File: config.mk
export PLATFORM = asap7
export DESIGN_NAME = moldudp64_header
export DESIGN_NICKNAME = d
export VERILOG_FILES = /design/src/rtl/moldudp64_header.sv
export SDC_FILE = /design/constraint.sdc
export NUM_CORES = 1
export LEC_CHECK = 0
export BUFFER_PORTS_ARGS = -buffer_cell BUFx2_ASAP7_75t_R
export CAP_MARGIN = 5
export CORE_ASPECT_RATIO = 1.25
export CORE_UTILIZATION = 55
export CORNER = BC
export DETAILED_ROUTE_END_ITERATION = 12
export HOLD_SLACK_MARGIN = 12.0
export PLACE_DENSITY = 0.79
export REMOVE_ABC_BUFFERS = 1
export SETUP_SLACK_MARGIN = 5.0
export SYNTH_ARGS = -nofsm -noshare
export SYNTH_HDL_FRONTEND = slang
export SYNTH_SLANG_ARGS = --single-unit
export TNS_END_PERCENT = 1
File: constraint.sdc
# times in ps, capacitances in fF
create_clock -name clk -period 640 [get_ports clk]
set_input_delay 96 -clock clk [delete_from_list [all_inputs] [get_ports clk]]
set_output_delay 96 -clock clk [all_outputs]
set_load 5 [all_outputs]
File: src/rtl/moldudp64_header.sv
// -----------------------------------------------------------------------------
// moldudp64_header
//
// Purpose:
//   Ingress stage of the MoldUDP64 receive path. Parses the 20-byte header
//   (session 10 B, sequence 8 B, message count 2 B) that arrives over three
//   64-bit beats. It tracks the expected sequence number of the current
//   session and classifies each packet as in-order, gap, duplicate, partial
//   overlap, session change or end-of-session. The message-block payload is
//   forwarded to the downstream message splitter with its byte lanes masked
//   but not shifted.
//
// Ports:
//   clk, nreset            clock, asynchronous active-low reset
//   udp_valid_i/start/last  input beat qualifiers (no backpressure)
//   udp_data_i/keep_i       input beat, lane 0 = first wire byte
//   hdr_valid_o             one-cycle pulse, header fields below are fresh
//   sid_o/seq_o/cnt_o       decoded header fields (big-endian), held
//   skip_o                  leading messages to discard on partial overlap
//   gap_o/dup_o/sess_chg_o/eos_o/err_o   one-cycle status pulses
//   mold_valid/start/last/data/keep_o    forwarded payload beats
// -----------------------------------------------------------------------------
module moldudp64_header #(
    parameter int DATA_W = 64,
    parameter int KEEP_W = DATA_W / 8,
    parameter int SEQ_W  = 64,
    parameter int CNT_W  = 16
) (
    input  logic              clk,
    input  logic              nreset,
    input  logic              udp_valid_i,
    input  logic              udp_start_i,
    input  logic              udp_last_i,
    input  logic [DATA_W-1:0] udp_data_i,
    input  logic [KEEP_W-1:0] udp_keep_i,
    output logic              hdr_valid_o,
    output logic [79:0]       sid_o,
    output logic [SEQ_W-1:0]  seq_o,
    output logic [CNT_W-1:0]  cnt_o,
    output logic [CNT_W-1:0]  skip_o,
    output logic              gap_o,
    output logic              dup_o,
    output logic              sess_chg_o,
    output logic              eos_o,
    output logic              err_o,
    output logic              mold_valid_o,
    output logic              mold_start_o,
    output logic              mold_last_o,
    output logic [DATA_W-1:0] mold_data_o,
    output logic [KEEP_W-1:0] mold_keep_o
);

    typedef enum logic [2:0] {
        ST_IDLE = 3'd0,
        ST_HDR1 = 3'd1,
        ST_HDR2 = 3'd2,
        ST_FWD  = 3'd3,
        ST_DROP = 3'd4
    } state_t;

    // Reverse the byte order of a beat: wire byte 0 (lane 0) lands in the MSB.
    function automatic logic [63:0] bswap64(input logic [63:0] d);
        logic [63:0] r;
        r = 64'd0;
        for (int i = 0; i < 8; i++) begin
            r[8*i +: 8] = d[8*(7-i) +: 8];
        end
        return r;
    endfunction

    // Parser and tracking state
    state_t        state_q,   state_d;
    logic [63:0]   beat0_q,   beat0_d;
    logic [63:0]   beat1_q,   beat1_d;
    logic [79:0]   sid_reg_q, sid_reg_d;
    logic [63:0]   exp_seq_q, exp_seq_d;
    logic          synced_q,  synced_d;

    // Registered outputs
    logic          hdr_valid_q,  hdr_valid_d;
    logic [79:0]   sid_q,        sid_d;
    logic [63:0]   seq_q,        seq_d;
    logic [15:0]   cnt_q,        cnt_d;
    logic [15:0]   skip_q,       skip_d;
    logic          gap_q,        gap_d;
    logic          dup_q,        dup_d;
    logic          sess_chg_q,   sess_chg_d;
    logic          eos_q,        eos_d;
    logic          err_q,        err_d;
    logic          mold_valid_q, mold_valid_d;
    logic          mold_start_q, mold_start_d;
    logic          mold_last_q,  mold_last_d;
    logic [63:0]   mold_data_q,  mold_data_d;
    logic [7:0]    mold_keep_q,  mold_keep_d;

    // Header decode and classification (valid only while the HDR2 beat is present)
    logic [79:0]   dec_sid_s;
    logic [63:0]   dec_seq_s;
    logic [15:0]   dec_cnt_s;
    logic [63:0]   dec_inc_s;
    logic [63:0]   dec_end_s;
    logic          sid_match_s;
    logic          cls_new_s;
    logic          cls_gap_s;
    logic          cls_dup_s;
    logic [15:0]   cls_skip_s;
    logic [63:0]   cls_exp_s;
    logic          fwd_s;

    // Assemble the header fields from the two stored beats plus the live HDR2 beat.
    always_comb begin
        dec_sid_s   = {bswap64(beat0_q), beat1_q[7:0], beat1_q[15:8]};
        // seq bytes 0-5 sit in lanes 2-7 of beat 1, bytes 6-7 in lanes 0-1 of beat 2
        dec_seq_s   = bswap64({udp_data_i[15:0], beat1_q[63:16]});
        dec_cnt_s   = {udp_data_i[23:16], udp_data_i[31:24]};
        // the end-of-session marker does not advance the sequence
        dec_inc_s   = (dec_cnt_s == 16'hFFFF) ? 64'd0 : {48'd0, dec_cnt_s};
        dec_end_s   = dec_seq_s + dec_inc_s;
        sid_match_s = synced_q && (dec_sid_s == sid_reg_q);
    end

    // Classify the packet against the tracked expected sequence number.
    always_comb begin
        cls_new_s  = 1'b0;
        cls_gap_s  = 1'b0;
        cls_dup_s  = 1'b0;
        cls_skip_s = 16'd0;
        cls_exp_s  = exp_seq_q;
        if (!sid_match_s) begin
            cls_new_s = 1'b1;
            cls_exp_s = dec_end_s;
        end else if (dec_seq_s == exp_seq_q) begin
            cls_exp_s = dec_end_s;
        end else if (dec_seq_s > exp_seq_q) begin
            cls_gap_s = 1'b1;
            cls_exp_s = dec_end_s;
        end else if (dec_end_s <= exp_seq_q) begin
            cls_dup_s = 1'b1;
        end else begin
            // overlap: exp - seq < cnt, so the low 16 bits carry the full value
            cls_skip_s = exp_seq_q[15:0] - dec_seq_s[15:0];
            cls_exp_s  = dec_end_s;
        end
        fwd_s = !cls_dup_s && (dec_cnt_s != 16'd0);
    end

    // Next-state, tracking update and registered-output computation.
    always_comb begin
        state_d      = state_q;
        beat0_d      = beat0_q;
        beat1_d      = beat1_q;
        sid_reg_d    = sid_reg_q;
        exp_seq_d    = exp_seq_q;
        synced_d     = synced_q;
        hdr_valid_d  = 1'b0;
        sid_d        = sid_q;
        seq_d        = seq_q;
        cnt_d        = cnt_q;
        skip_d       = skip_q;
        gap_d        = 1'b0;
        dup_d        = 1'b0;
        sess_chg_d   = 1'b0;
        eos_d        = 1'b0;
        err_d        = 1'b0;
        mold_valid_d = 1'b0;
        mold_start_d = 1'b0;
        mold_last_d  = 1'b0;
        mold_data_d  = 64'd0;
        mold_keep_d  = 8'd0;

        if (udp_valid_i) begin
            if (udp_start_i) begin
                // a start outside IDLE aborts the packet in flight; no mold_last_o is sent
                if (state_q != ST_IDLE) begin
                    err_d = 1'b1;
                end else begin
                    err_d = 1'b0;
                end
                if (udp_last_i) begin
                    // single-beat packet cannot hold a header
                    err_d   = 1'b1;
                    state_d = ST_IDLE;
                end else begin
                    beat0_d = udp_data_i;
                    state_d = ST_HDR1;
                end
            end else begin
                case (state_q)
                    ST_IDLE: begin
                        state_d = ST_IDLE;
                    end
                    ST_HDR1: begin
                        if (udp_last_i) begin
                            err_d   = 1'b1;
                            state_d = ST_IDLE;
                        end else begin
                            beat1_d = udp_data_i;
                            state_d = ST_HDR2;
                        end
                    end
                    ST_HDR2: begin
                        if (udp_keep_i[3:0] != 4'hF) begin
                            err_d   = 1'b1;
                            state_d = ST_IDLE;
                        end else begin
                            hdr_valid_d = 1'b1;
                            sid_d       = dec_sid_s;
                            seq_d       = dec_seq_s;
                            cnt_d       = dec_cnt_s;
                            skip_d      = cls_skip_s;
                            gap_d       = cls_gap_s;
                            dup_d       = cls_dup_s;
                            sess_chg_d  = cls_new_s && synced_q;
                            exp_seq_d   = cls_exp_s;
                            if (cls_new_s) begin
                                synced_d  = 1'b1;
                                sid_reg_d = dec_sid_s;
                            end else begin
                                synced_d  = synced_q;
                            end
                            // end-of-session drops sync after the sequence update
                            if (dec_cnt_s == 16'hFFFF) begin
                                eos_d    = 1'b1;
                                synced_d = 1'b0;
                            end else begin
                                eos_d    = 1'b0;
                            end
                            // lanes 4-7 of this beat open the message block
                            if (fwd_s && (udp_keep_i[7:4] != 4'h0)) begin
                                mold_valid_d = 1'b1;
                                mold_start_d = 1'b1;
                                mold_last_d  = udp_last_i;
                                mold_data_d  = udp_data_i;
                                mold_keep_d  = udp_keep_i & 8'hF0;
                            end else begin
                                mold_valid_d = 1'b0;
                            end
                            if (udp_last_i) begin
                                state_d = ST_IDLE;
                            end else if (fwd_s) begin
                                state_d = ST_FWD;
                            end else begin
                                state_d = ST_DROP;
                            end
                        end
                    end
                    ST_FWD: begin
                        mold_valid_d = 1'b1;
                        mold_last_d  = udp_last_i;
                        mold_data_d  = udp_data_i;
                        mold_keep_d  = udp_keep_i;
                        if (udp_last_i) begin
                            state_d = ST_IDLE;
                        end else begin
                            state_d = ST_FWD;
                        end
                    end
                    ST_DROP: begin
                        if (udp_last_i) begin
                            state_d = ST_IDLE;
                        end else begin
                            state_d = ST_DROP;
                        end
                    end
                    default: begin
                        state_d = ST_IDLE;
                    end
                endcase
            end
        end else begin
            // no beat: every state holds
            state_d = state_q;
        end
    end

    // State, tracking and output registers.
    always_ff @(posedge clk or negedge nreset) begin
        if (!nreset) begin
            state_q      <= ST_IDLE;
            beat0_q      <= 64'd0;
            beat1_q      <= 64'd0;
            sid_reg_q    <= 80'd0;
            exp_seq_q    <= 64'd0;
            synced_q     <= 1'b0;
            hdr_valid_q  <= 1'b0;
            sid_q        <= 80'd0;
            seq_q        <= 64'd0;
            cnt_q        <= 16'd0;
            skip_q       <= 16'd0;
            gap_q        <= 1'b0;
            dup_q        <= 1'b0;
            sess_chg_q   <= 1'b0;
            eos_q        <= 1'b0;
            err_q        <= 1'b0;
            mold_valid_q <= 1'b0;
            mold_start_q <= 1'b0;
            mold_last_q  <= 1'b0;
            mold_data_q  <= 64'd0;
            mold_keep_q  <= 8'd0;
        end else begin
            state_q      <= state_d;
            beat0_q      <= beat0_d;
            beat1_q      <= beat1_d;
            sid_reg_q    <= sid_reg_d;
            exp_seq_q    <= exp_seq_d;
            synced_q     <= synced_d;
            hdr_valid_q  <= hdr_valid_d;
            sid_q        <= sid_d;
            seq_q        <= seq_d;
            cnt_q        <= cnt_d;
            skip_q       <= skip_d;
            gap_q        <= gap_d;
            dup_q        <= dup_d;
            sess_chg_q   <= sess_chg_d;
            eos_q        <= eos_d;
            err_q        <= err_d;
            mold_valid_q <= mold_valid_d;
            mold_start_q <= mold_start_d;
            mold_last_q  <= mold_last_d;
            mold_data_q  <= mold_data_d;
            mold_keep_q  <= mold_keep_d;
        end
    end

    assign hdr_valid_o  = hdr_valid_q;
    assign sid_o        = sid_q;
    assign seq_o        = seq_q;
    assign cnt_o        = cnt_q;
    assign skip_o       = skip_q;
    assign gap_o        = gap_q;
    assign dup_o        = dup_q;
    assign sess_chg_o   = sess_chg_q;
    assign eos_o        = eos_q;
    assign err_o        = err_q;
    assign mold_valid_o = mold_valid_q;
    assign mold_start_o = mold_start_q;
    assign mold_last_o  = mold_last_q;
    assign mold_data_o  = mold_data_q;
    assign mold_keep_o  = mold_keep_q;

endmodule

Word level (Yosys, flattened, before mapping)

Index checks and enable logic that the tools add are counted.

Output and inout bits: 257
Flip-flop bits (word level): 533
Word-level logic and storage cells: 132

Muxes and demuxes: 79
Order comparisons: 2
Reduce and logical (&&, ||, !) cells: 14
Bitwise operators: 4
Equal/unequal tests: 10
$add $sub $neg: 2

Operator list:

| kind                                                            | count |
|---|---|
| 64-bit two-way mux                                              | 8 |
| 64-bit case mux with 2 select lines                             | 1 |
| 80-bit == test                                                  | 1 |
| 16-bit two-way mux                                              | 5 |
| 64-bit by 16-bit adder with 64-bit output                       | 1 |
| 64-bit == test                                                  | 1 |
| 64-bit greater-than comparator                                  | 1 |
| 64-bit <= comparator                                            | 1 |
| 1-bit two-way mux                                               | 49 |
| 8-bit two-way mux                                               | 4 |
| 16-bit == test, second input constant                           | 1 |
| 8-bit case mux with 2 select lines                              | 1 |
| 16-bit nonzero test                                             | 1 |
| 16-bit subtractor                                               | 1 |
| 3-bit two-way mux                                               | 5 |
| 5-bit AND reduction                                             | 3 |
| 3-bit case mux with 4 select lines                              | 1 |
| 4-bit != test, second input constant                            | 2 |
| 4-bit AND reduction                                             | 2 |
| 3-bit by 2-bit == test with 1-bit output, second input constant | 2 |
| 1-bit case mux with 2 select lines                              | 3 |
| 1-bit logical AND                                               | 4 |
| 2-bit two-way mux                                               | 2 |
| 1-bit NOT                                                       | 4 |
| 7 further kinds                                                 | 7 |

Depth between registers and ports, before layout

Gate-level depths: netlist of run 1.

Word-level depth: 16
Gate-level depth with buffers: 26
Mapped depth without buffers: 21

Worst setup path after synthesis of run 1

Ideal clock, no wire load.

Path type: input to register
Start: input udp_data_i[26]
End: register exp_seq_q[22]
Slack: -28.2 ps
Setup time: 14.6 ps
Arrival: 653.5 ps
Stages on the path: 25
Data required time: 625.4 ps
Path through: BUFx3 AND4x2 AND4x2 BUFx3 INVx1 NAND2x1 FAx1 OA21x2 OAI21x1 AO21x1 AOI22x1 AOI21x1 OR3x1 BUFx3 AOI211x1 XNOR2x2 AO211x2 OR4x1 OR4x1 OR3x1 OR5x1 OA31x2 NAND2x2 BUFx12f OA21x2

Cells in the longest elaborated chain, start to end: 7
Elaborated cells between the ends (all ways): 10
Classes of those cells: 1 x add/sub; 1 x order compare; 2 x eq/ne; 5 x mux; 1 x reduce/logical

RTL lines:

| element                                                      | RTL line | RTL |
|---|---|---|
| start, declared                                              | 34       | `input logic [DATA_W-1:0] udp_data_i,` |
| 16-bit == test                                               | 117      | `dec_inc_s = (dec_cnt_s == 16'hFFFF) ? 64'd0 : {48'd0, dec_cnt_s};` |
| 16-bit two-way mux *                                         | 117      |  |
| 64-bit by 16-bit adder with 64-bit output *                  | 118      | `dec_end_s = dec_seq_s + dec_inc_s;` |
| branches (longest 4 deep; another with 64-bit <= comparator) | --       |  |
| end signal, assigned                                         | 305      | `exp_seq_q <= exp_seq_d;` |
| end, declared                                                | 76       | `logic [63:0] exp_seq_q, exp_seq_d;` |

Every way passes the cells marked *. The select of a mux whose other input is x is not followed.
A chain may end at the register's enable or synchronous reset.

Worst setup path after layout of run 1

Start: register beat1_q[42]
End: register exp_seq_q[0]

Cells in the longest elaborated chain, start to end: 4
Elaborated cells between the ends (all ways): 9
Classes of those cells: 1 x add/sub; 2 x order compare; 2 x eq/ne; 3 x mux; 1 x reduce/logical

RTL lines:

| element                                                                                            | RTL line | RTL |
|---|---|---|
| start, declared                                                                                    | 74       | `logic [63:0] beat1_q, beat1_d;` |
| start signal, assigned                                                                             | 303      | `beat1_q <= beat1_d;` |
| 64-bit by 16-bit adder with 64-bit output / 64-bit greater-than comparator (equally long branches) | 118, 134 |  |
| 64-bit <= comparator / 64-bit two-way mux (equally long branches)                                  | 137, 134 |  |
| 4-bit != test (no source line) / 64-bit two-way mux (equally long branches)                        | --       |  |
| 5-bit AND reduction (no source line) / 64-bit two-way mux (equally long branches)                  | --       |  |

Parallel ways exist; a longest one is shown, timed or not.

==> metrics.cfg, run 1 <==
[synth]
ys_ff_latch=533
syn-cell-area_um2=462
yosysTopAreaCell=DFFASRHQNx1_ASAP7_75t_R
synth_flop_cell=DFFASRHQNx1_ASAP7_75t_R
postSynthAreaPerCell_um2=0.141
postSynthCellCount=3267
yosys.area.top_type_share_pct=43.7
synth_top_cells_by_area=DFFASRHQNx1_ASAP7_75t_R (44%), AO21x1_ASAP7_75t_R (6.1%), INVx1_ASAP7_75t_R (4.2%)
synth-seq-area-share_pct=43.7
post_synth_num_cell_types=49
async_reset_ff_share_pct=100
yosys_warnings=1

[status]
violations=max-slew violations
run_status=finished, violations left

[power]
power.ir.vdd_worst_uv=3290
power.density_nw_per_um2=5440
leakagePower_nw=306
finalPower_w=0.00288

[sta]
timing.final.setup_violations=0
finalClockSkew_ps=10.6
drv_slew=36
finalCritPeriodShare_pct=94.2
finalHoldWorstSlack_ps=23.1
slew-limit-headroom_pct=-15.4
setup_total_negative_slack_ps=0
setup_repair_after_global_routing_missed_its_margin=no
fmaxAchievable_mhz=1660
timing_hold_violations_final=0
worst_slew_pin_slew_ps=369
timing.final.crit_period_ps=603

[layout]
insertedDiodeCount=0
fillers=4265
highest_count_cells_in_the_layout_ignoring_fill_and_taps=DFFASRHQNx1_ASAP7_75t_R (533), TIEHIx1_ASAP7_75t_R (533), INVx1_ASAP7_75t_R (447)
final_area_um2=530
drive_above_1_share_pct=33.3
final_net_count=4204
stdcell_count=4441
synthToLayoutAreaGrowth_pct=14.8

[clock_network]
clock_sinks=533
clk_pin_slew_worst_paths_ps=16
tritoncts=done
cts.hold.buffers_added=0
clkLatencyLatePin_ps=80
clock_path_buffers=3
cts.root.buffer_cell=BUFx8_ASAP7_75t_R
cts_repair_resize_count=0
cts_inserted_buffers=26
setup_fix_buffers_added_after_clock_tree_synthesis=0
htreeDepth=1

[global_routing]
grt_use_total_pct=14.6
maximum_number_of_pins_on_one_net_before_global_route_repair=137
grt_overflow=0
first_pass_grt_wire_length_um=17600
first_global_vias=30400

[drt]
final_antenna_net_count=0
wl_m4_um=1830
post_drt_wl_per_cell_um=2.71
avgViaCountPerCell=7.87
drc=0
detailroute.via_count=34900
detailroute.wirelength.m3_um=6310
final_wirelength_um=12000
first_iter_violations=930
dr.pass1.iters=4
wl_m2_um=3550

[critical_path]
classification_of_the_worst_setup_path=reg2reg
timing.critical_path.slowest_stage_cell=DFFASRHQNx1_ASAP7_75t_R
worst-endpoint-required_ps=699
length_in_cells_of_the_worst_reg_to_reg_path=17
reg2reg_slack_ps=37
critical_path.reg2reg.startpoint=beat1_q[42]
worst_setup_path_end_kind=flop
crit_chain=OR4x1 -> OR5x1 -> OR4x1 -> OR5x1 -> OR5x1 -> NOR3x1 -> OA211x2 -> XNOR2x2 -> AO22x1 -> OR4x1 -> OR4x1 -> OR3x1 -> OR5x1 -> OA31x2 -> NAND2x2 -> BUFx6f -> OA31x2
critical_path.max_stage_delay_ps=62
worstReg2RegEnd=exp_seq_q[0]
worst-path-max-fanout=16
startpoint_type=flop
worst_ep_arrival_time_ps=661

[placement]
post-dp-hpwl_um=8990
place.port_buffers=333
placed_cell_area_um2=519
gp_routability_congestion=0.627
numPlacedInstances=4393

[die]
fp.dieH_um=34.4
design.portCount=334
core.rowCount=119
placeableCoreArea_um2=831
die_x_um=27.9
initial_core_utilization_pct=55.6
dieArea_um2=960

[min_path]
hold_path.class=in2async

[flow_run]
max_cap_viol=0

==> cells in the mapped netlist (all sizes together) (2+ instances only) <==
cell	n
FA	4
XOR2	103
NAND3	11
OA22	5
AO32	9
AND2	189
AND3	189
OR2	37
XNOR2	111
AOI221	5
AO31	2
AND4	47
AO211	11
AOI22	18
BUF	207
OAI22	9
NOR2	123
OA211	41
AOI211	12
AND5	15
NOR3	11
AO22	33
OR5	31
OR3	73
NAND2	139
AOI21	95
INV	448
MAJ	76
OAI21	26
AO221	22
OA21	188
DFFASRHQN	533
OA31	7
OA222	2
AO21	362
OR4	68
==> worst max-delay path: cells and delay by family, from the launching register on <==
kind	cells	cell delay (ps)
AO/OA/AOI/OAI	4	101
AND/OR/NAND/NOR	11	356
flip-flops	1	62
buffers and inverters	1	23
XOR/XNOR	1	29
==> metal layers <==
metal | part of all wire (%) | GRT usage (%)
M2 | 29 | 33.2
M3 | 52 | 32.1
M6 | 0.017 | 0
M5 | 2.9 | 2.53
M7 | 0.0083 | 0
M4 | 15 | 3.28
==> registers in the layout, summed over array words and instances, names as in the netlist, 3 cells and up <==
register	cells
sid_o	80
mold_data_o	64
skip_o	16
sid_reg_q	80
exp_seq_q	64
beat1_q	64
beat0_q	64
state_q	3
seq_o	64
mold_keep_o	8
cnt_o	16
==> metrics by stage <==
| step | setup slack, ps | util, % |
|---|---|---|
| 5_1_grt | 32.5 | 63.8 |
| 2_1_floorplan | -1559 | - |
| 6_report | 37.2 | 63.8 |
| 3_5_place_dp | -7.89 | 62.4 |
| 4_1_cts | 46.8 | 63.8 |
| 3_3_place_gp | -1.78 | 62.4 |
==> layout make-up <==
type	instances	area (um2)	area share, %
clock inverter	11	1.46	0.275
clock buffer	37	10.3	1.95
timing repair buffer	503	40.8	7.70
tie	533	23.3	4.39
sequential	533	202	38.1
inverter	448	19.6	3.70
multi-input combinational	2078	224	42.3
tap	298	8.69	1.64
==> worst max path at each step <==
stage	startpoint	end	cells past startpoint
floorplan	udp_keep_i[0]	sid_reg_q[10]	6
global placement	udp_data_i[17]	exp_seq_q[16]	24
detailed placement	udp_data_i[25]	exp_seq_q[0]	24
CTS	beat1_q[41]	exp_seq_q[0]	17
global route	beat1_q[42]	exp_seq_q[0]	17
finish	beat1_q[42]	exp_seq_q[0]	17
==> cell families after synthesis <==
logic type                 Yosys count  share of synthesized area [%]
and+or+nand+nor                    933                           18.7
AOI/OAI and AO/OA                  851                           20.0
buffers and inverters              655                           7.81
DFF                                533                           43.7
xor gates and xnor gates           214                           7.43
adders and majority gates           80                           2.34
other                                1                        0.00947
==> where the power goes <==
group	internal, W	total (W)	switching [W]
combinational	0.000458	0.000898	0.000440
clock	0.000470	0.000920	0.000450
sequential	0.000934	0.00107	0.000131
Power figures use the tool's default switching activity.
==> inputs of run 2 (changes only) <==
CELL_PAD_IN_SITES_DETAIL_PLACEMENT = 0   (was unset)
CELL_PAD_IN_SITES_GLOBAL_PLACEMENT = 2   (was unset)
CORE_UTILIZATION = 37   (was 55)
PLACE_DENSITY = unset   (was 0.79)
PLACE_DENSITY_LB_ADDON = 0.1   (was unset)
==> run 2 against run 1 <==
The flow now finishes without violations. Routed wire length rose by 20%. Final cell count rose by 3.9%. Worst setup slack got worse by 31 ps. Maximum frequency fell by 4.8%. Via count rose by 1.0%. Clock power rose by 2.5%. Hold slack got worse by 3.8 ps. First-iteration DRC count fell by 30%.
==> metrics.cfg, run 2 (synthesis results as in run 1) <==
[status]
run_status=finished, final reports clean  ; was finished, violations left

[layout]
drive_above_1_share_pct=34.9  ; was 33.3%
final_net_count=4311  ; was 4204
insertedDiodeCount=0  ; unchanged
highest_count_cells_in_the_layout_ignoring_fill_and_taps=DFFASRHQNx1_ASAP7_75t_R (533), TIEHIx1_ASAP7_75t_R (533), INVx1_ASAP7_75t_R (447)  ; unchanged
synthToLayoutAreaGrowth_pct=17.3  ; was 14.8%
stdcell_count=4613  ; was 4441
fin_util_pct=43.6  ; was 63.8%

[drt]
avgViaCountPerCell=7.65  ; was 7.87
drc=0  ; unchanged
final_antenna_net_count=0  ; unchanged
post_drt_wl_per_cell_um=3.13  ; was 2.71 um
detailroute.via_count=35300  ; was 34900
wl_m2_um=5660  ; was 3550 um
dr.pass1.iters=4  ; unchanged
detailroute.wirelength.m3_um=7340  ; was 6310 um
final_wirelength_um=14400  ; was 12000 um
wl_m4_um=1100  ; was 1830 um
first_iter_violations=654  ; was 930

[critical_path]
worst_setup_path_end_kind=flop  ; unchanged
worst-path-max-fanout=28  ; was 16
classification_of_the_worst_setup_path=in2reg  ; was reg2reg
worst_ep_arrival_time_ps=704  ; was 661 ps
startpoint_type=input port  ; was flop
worst-endpoint-required_ps=711  ; was 699 ps

[sta]
slew-limit-headroom_pct=13.9  ; was -15.4%
fin_ws_ps=6.65  ; was 37.2 ps
timing.final.crit_period_ps=633  ; was 603 ps
setup_repair_after_global_routing_missed_its_margin=no  ; unchanged
finalCritPeriodShare_pct=99.0  ; was 94.2%
drv_slew=0  ; was 36
worst_slew_pin_slew_ps=275  ; was 369 ps
finalHoldWorstSlack_ps=19.3  ; was 23.1 ps
finalClockSkew_ps=12.7  ; was 10.6 ps
timing.final.setup_violations=0  ; unchanged
timing_hold_violations_final=0  ; unchanged
fmaxAchievable_mhz=1580  ; was 1660 MHz

[clock_network]
clock_path_buffers=3  ; unchanged
cts_inserted_buffers=28  ; was 26
clk_pin_slew_worst_paths_ps=15  ; was 16 ps
htreeDepth=1  ; unchanged
clock_sinks=533  ; unchanged
clkLatencyLatePin_ps=83  ; was 80 ps
tritoncts=done  ; unchanged
cts.root.buffer_cell=BUFx8_ASAP7_75t_R  ; unchanged
cts.hold.buffers_added=0  ; unchanged

[placement]
dp_slack_ps=-47.9  ; was -7.89 ps
place.port_buffers=333  ; unchanged
gp_routability_congestion=0.634  ; was 0.627
post-dp-hpwl_um=10800  ; was 8990 um
numPlacedInstances=4566  ; was 4393

[die]
die_x_um=33.6  ; was 27.9 um
dieArea_um2=1390  ; was 960 um2
placeableCoreArea_um2=1240  ; was 831 um2
initial_core_utilization_pct=37.2  ; was 55.6%
design.portCount=334  ; unchanged
fp.dieH_um=41.5  ; was 34.4 um
core.rowCount=146  ; was 119

[power]
power.clock.fraction_pct=31.9  ; about the same
power_frac_comb_pct=32.3  ; was 31.1%
power.ir.vdd_worst_uv=2810  ; was 3290 uV
total_internal_power_w=0.00191  ; was 0.00186 W
leakagePower_nw=316  ; was 306 nW
switch_pwr_w=0.00104  ; was 0.00102 W
p_seq_share_pct=35.8  ; was 37.0%
sw_frac_of_total_pct=35.3  ; was 35.4%
power.density_nw_per_um2=5460  ; was 5440 nW/um2

[global_routing]
globalRoutem3Util_pct=25.9  ; was 32.1%
first_global_vias=30500  ; was 30400
grt_use_total_pct=12.1  ; was 14.6%
grt_overflow=0  ; unchanged
first_pass_grt_wire_length_um=20200  ; was 17600 um
grt_use_m4_pct=1.70  ; was 3.28%
grt_most_used_layer=M2  ; unchanged
gr-usage-m2_pct=29.1  ; was 33.2%
maximum_number_of_pins_on_one_net_before_global_route_repair=111  ; was 137

[min_path]
hold_path.class=in2async  ; unchanged

[flow_run]
max_cap_viol=0  ; unchanged

## run 2: cell count changes in the layout (fill, tap and decap cells not counted), moves of 2 or more
cell                      change
CKINVDCx6p67_ASAP7_75t_R      -2
BUFx2_ASAP7_75t_R             +3
BUFx3_ASAP7_75t_R            +98
INVx4_ASAP7_75t_R             -2
BUFx16f_ASAP7_75t_R           +2
BUFx6f_ASAP7_75t_R            +7
INVx5_ASAP7_75t_R             -2
## run 2: power groups by stage
| stage | Combinational, W | Clock, W | Sequential, W |
|---|---|---|---|
| detailed placement | 0.000950 | 0 | 0.00108 |
| CTS | 0.000953 | 0.000958 | 0.00106 |
| global placement | 0.000951 | 0 | 0.00108 |
| global route | 0.000993 | 0.000989 | 0.00106 |
| floorplan | 0.000689 | 0 | 0.00107 |
| finish | 0.000956 | 0.000943 | 0.00106 |
## run 2: per-stage QoR
stage,instance area [um2],TNS [ps],total power (W)
after detailed placement,530,-4760,0.00203
after floorplan,469,-288594,0.00176
after global placement,530,-4628,0.00203
after global routing,542,0,0.00305
final,542,0,0.00296
after CTS,542,0,0.00297
## run 2: critical path, cell delays in order
cell,delay (ps)
BUFx2_ASAP7_75t_R,15
AND4x2_ASAP7_75t_R,36
AND4x2_ASAP7_75t_R,31
INVx1_ASAP7_75t_R,10
NAND2x1_ASAP7_75t_R,12
FAx1_ASAP7_75t_R,23
OA21x2_ASAP7_75t_R,26
OAI21x1_ASAP7_75t_R,10
AO21x1_ASAP7_75t_R,20
AOI22x1_ASAP7_75t_R,13
BUFx3_ASAP7_75t_R,17
AO21x1_ASAP7_75t_R,22
AND3x1_ASAP7_75t_R,27
OA211x2_ASAP7_75t_R,31
XNOR2x2_ASAP7_75t_R,20
OR3x1_ASAP7_75t_R,19
OR4x1_ASAP7_75t_R,31
OR4x1_ASAP7_75t_R,36
OR4x1_ASAP7_75t_R,31
AND2x2_ASAP7_75t_R,16
AO211x2_ASAP7_75t_R,22
AO22x2_ASAP7_75t_R,27
BUFx6f_ASAP7_75t_R,19
BUFx6f_ASAP7_75t_R,20
AND2x2_ASAP7_75t_R,29
## run 2: per-layer routing
| metal | up-vias | part of all wire (%) |
|---|---|---|
| M1 | 12400 | - |
| M2 | 20900 | 39 |
| M3 | 1823 | 51 |
| M4 | 279 | 7.6 |
| M5 | 2 | 2.4 |
| M6 | 2 | 0.035 |
| M7 | - | 0.021 |
## run 2: path summary, 6_finish.rpt
kind / depth (start not counted) / endpoint / start / slack (ps)
worst max-delay path: 25 / mold_data_o[22] / udp_data_i[22] / 7
worst min-delay path: 1 / mold_data_o[44] / nreset / 19
worst max register to register: 18 / mold_data_o[22] / beat1_q[53] / 24
worst min register to register: 1 / skip_o[7] / skip_o[7] / 39
max in group asynchronous: 2 / exp_seq_q[49] / nreset / 430
min in group clk: 2 / mold_keep_o[2] / udp_keep_i[2] / 23
## run 2: timing repair
action / CTS / global route
setup endpoints to repair: 0 / 12
resized for setup: 0 / 1
setup buffers: 0 / 0
hold endpoints to repair: 0 / 0
## run 2: area by class of cell
| type | instances | area (um2) |
|---|---|---|
| clock buffer | 41 | 10.9 |
| inverter | 448 | 19.6 |
| tap | 366 | 10.7 |
| multi-input combinational | 2078 | 224 |
| clock inverter | 6 | 0.700 |
| fill | 6739 | 701 |
| sequential | 533 | 202 |
| tie | 533 | 23.3 |
| timing repair buffer | 608 | 50.4 |
==> inputs of run 3 (changes only) <==
SETUP_SLACK_MARGIN = 15.0   (was 5.0)
SKIP_CTS_REPAIR_TIMING = 1   (was unset)
==> run 3 against run 2 <==
First-iteration DRC count increased by 15%. Final cell count unchanged. Sequential cell count did not move. Sequential power barely moved. Non-clock buffer count unchanged. Critical path type unchanged. Clock-buffer cell count stayed put.
==> metrics.cfg, run 3 (synthesis results as in run 1) <==
[die]
design.portCount=334  ; unchanged
core.rowCount=146  ; unchanged
placeableCoreArea_um2=1240  ; unchanged
dieArea_um2=1390  ; unchanged
initial_core_utilization_pct=37.2  ; unchanged
fp.dieH_um=41.5  ; unchanged
die_x_um=33.6  ; unchanged

[clock_network]
clk_pin_slew_worst_paths_ps=15  ; about the same
cts.root.buffer_cell=BUFx8_ASAP7_75t_R  ; unchanged
clkLatencyLatePin_ps=83  ; about the same
cts_inserted_buffers=28  ; unchanged
htreeDepth=1  ; unchanged
clock_path_buffers=3  ; unchanged
clock_sinks=533  ; unchanged
tritoncts=done  ; unchanged

[power]
power.clock.fraction_pct=31.9  ; about the same
power.density_nw_per_um2=5450  ; was 5460 nW/um2
leakagePower_nw=317  ; was 316 nW
total_internal_power_w=0.00191  ; about the same
power_frac_comb_pct=32.3  ; about the same
switch_pwr_w=0.00105  ; was 0.00104 W
p_seq_share_pct=35.8  ; about the same
power.ir.vdd_worst_uv=2810  ; about the same
sw_frac_of_total_pct=35.4  ; was 35.3%

[global_routing]
grt_use_total_pct=12.1  ; unchanged
maximum_number_of_pins_on_one_net_before_global_route_repair=111  ; unchanged
first_global_vias=30500  ; unchanged
grt_overflow=0  ; unchanged
first_pass_grt_wire_length_um=20200  ; unchanged

[drt]
first_iter_violations=751  ; was 654
wl_m4_um=1090  ; was 1100 um
final_antenna_net_count=0  ; unchanged
avgViaCountPerCell=7.68  ; was 7.65
detailroute.wirelength.m3_um=7350  ; was 7340 um
dr.pass1.iters=4  ; unchanged
maxUsedRoutingLayer=M7  ; unchanged
detailroute.via_count=35400  ; was 35300
wl_m2_um=5670  ; was 5660 um
drc=0  ; unchanged
final_wirelength_um=14500  ; was 14400 um
post_drt_wl_per_cell_um=3.13  ; about the same

[sta]
timing_hold_violations_final=0  ; unchanged
finalCritPeriodShare_pct=97.8  ; was 99.0%
timing.final.setup_violations=0  ; unchanged
slew-limit-headroom_pct=23.3  ; was 13.9%
fmaxAchievable_mhz=1600  ; was 1580 MHz
finalClockSkew_ps=12.5  ; was 12.7 ps
setup_total_negative_slack_ps=0  ; unchanged
setup_repair_after_global_routing_missed_its_margin=no  ; unchanged
fin_ws_ps=14.0  ; was 6.65 ps
timing.final.crit_period_ps=626  ; was 633 ps
worst_slew_pin_slew_ps=245  ; was 275 ps
drv_slew=0  ; unchanged

[placement]
dp_slack_ps=-47.9  ; unchanged
numPlacedInstances=4566  ; unchanged
gp_routability_congestion=0.634  ; unchanged
place.port_buffers=333  ; unchanged
post-dp-hpwl_um=10800  ; unchanged

[min_path]
hold_path.class=in2async  ; unchanged

[layout]
synthToLayoutAreaGrowth_pct=17.4  ; was 17.3%
highest_count_cells_in_the_layout_ignoring_fill_and_taps=DFFASRHQNx1_ASAP7_75t_R (533), TIEHIx1_ASAP7_75t_R (533), INVx1_ASAP7_75t_R (447)  ; unchanged
final_net_count=4311  ; unchanged
multi_input_comb_area_um2=225  ; was 224 um2
insertedDiodeCount=0  ; unchanged
fillers=6740  ; was 6739
drive_above_1_share_pct=35.0  ; was 34.9%
stdcell_count=4613  ; unchanged
fin_util_pct=43.6  ; about the same
area_of_all_sequential_standard_cells_um2=202  ; unchanged

[critical_path]
classification_of_the_worst_setup_path=in2reg  ; unchanged
crit_top_cell=OR4x1_ASAP7_75t_R  ; unchanged
worst_setup_path_startpoint=udp_data_i[22]  ; unchanged
critical_path.max_stage_delay_ps=35  ; was 36 ps
startpoint_type=input port  ; unchanged
worst-endpoint-required_ps=711  ; about the same
critical_path.reg2reg.startpoint=beat1_q[53]  ; unchanged
worst_ep_arrival_time_ps=697  ; was 704 ps
worst-path-max-fanout=28  ; unchanged
timing.critical_path.slowest_stage_cell=OR4x1_ASAP7_75t_R  ; unchanged
worst_setup_path_end_kind=flop  ; unchanged

[flow_run]
max_cap_viol=0  ; unchanged

[status]
run_status=finished, final reports clean  ; unchanged

==> run 3: cell types whose count changed in the layout (fill, tap and decap cells not counted) <==
cell,before,now
AO21x1_ASAP7_75t_R,323,322
AND2x4_ASAP7_75t_R,0,6
AND3x4_ASAP7_75t_R,1,2
AND2x2_ASAP7_75t_R,189,183
AND3x1_ASAP7_75t_R,188,187
AND4x1_ASAP7_75t_R,42,41
AND4x2_ASAP7_75t_R,5,6
AO21x2_ASAP7_75t_R,39,40
BUFx10_ASAP7_75t_R,0,1
BUFx6f_ASAP7_75t_R,34,33
==> run 3: final cells by class <==
type,instances,share of cell area (%)
tap,366,1.97
timing repair buffer,608,9.30
tie,533,4.30
clock inverter,6,0.129
inverter,448,3.62
sequential,533,37.2
multi-input combinational,2078,41.4
clock buffer,41,2.02
==> run 3: power groups by stage <==
stage               logic [W]  registers, W  clock network [W]
floorplan            0.000689       0.00107                  0
detailed placement   0.000950       0.00108                  0
finish               0.000956       0.00106           0.000944
global placement     0.000951       0.00108                  0
CTS                  0.000953       0.00106           0.000958
global route         0.000993       0.00106           0.000989
==> run 3: critical path: cells and delay by family <==
family | cells | cell delay, ps
and+or+nand+nor | 10 | 265
buffers and inverters | 5 | 84
AOI/OAI and AO/OA | 8 | 162
adders and majority gates | 1 | 26
xor gates and xnor gates | 1 | 20
==> run 3: path summary, 6_finish.rpt <==
path	end	depth (start not counted)	slack [ps]
max	mold_data_o[0]	25	14
max reg2reg	mold_data_o[0]	18	18
min	mold_data_o[44]	1	20
max in group asynchronous	exp_seq_q[49]	2	428
min reg2reg	skip_o[7]	1	39
min in group clk	mold_keep_o[2]	2	23
==> run 3: through the flow <==
stage          hold WS [ps]  area, um2  power, W
5_1_grt                15.9        543   0.00305
3_3_place_gp           38.5        530   0.00203
6_report               19.5        543   0.00296
2_1_floorplan          37.3        469   0.00176
4_1_cts                15.1        542   0.00297
3_5_place_dp           38.7        530   0.00203
==> run 3: per-layer routing <==
layer  global-route usage, %  vias up
M7                    0.0239        -
M6                    0.0404        2
M5                      1.85        6
M4                      1.70      270
M3                      25.9     1876
M2                      29.1    20900
M1                         -    12400
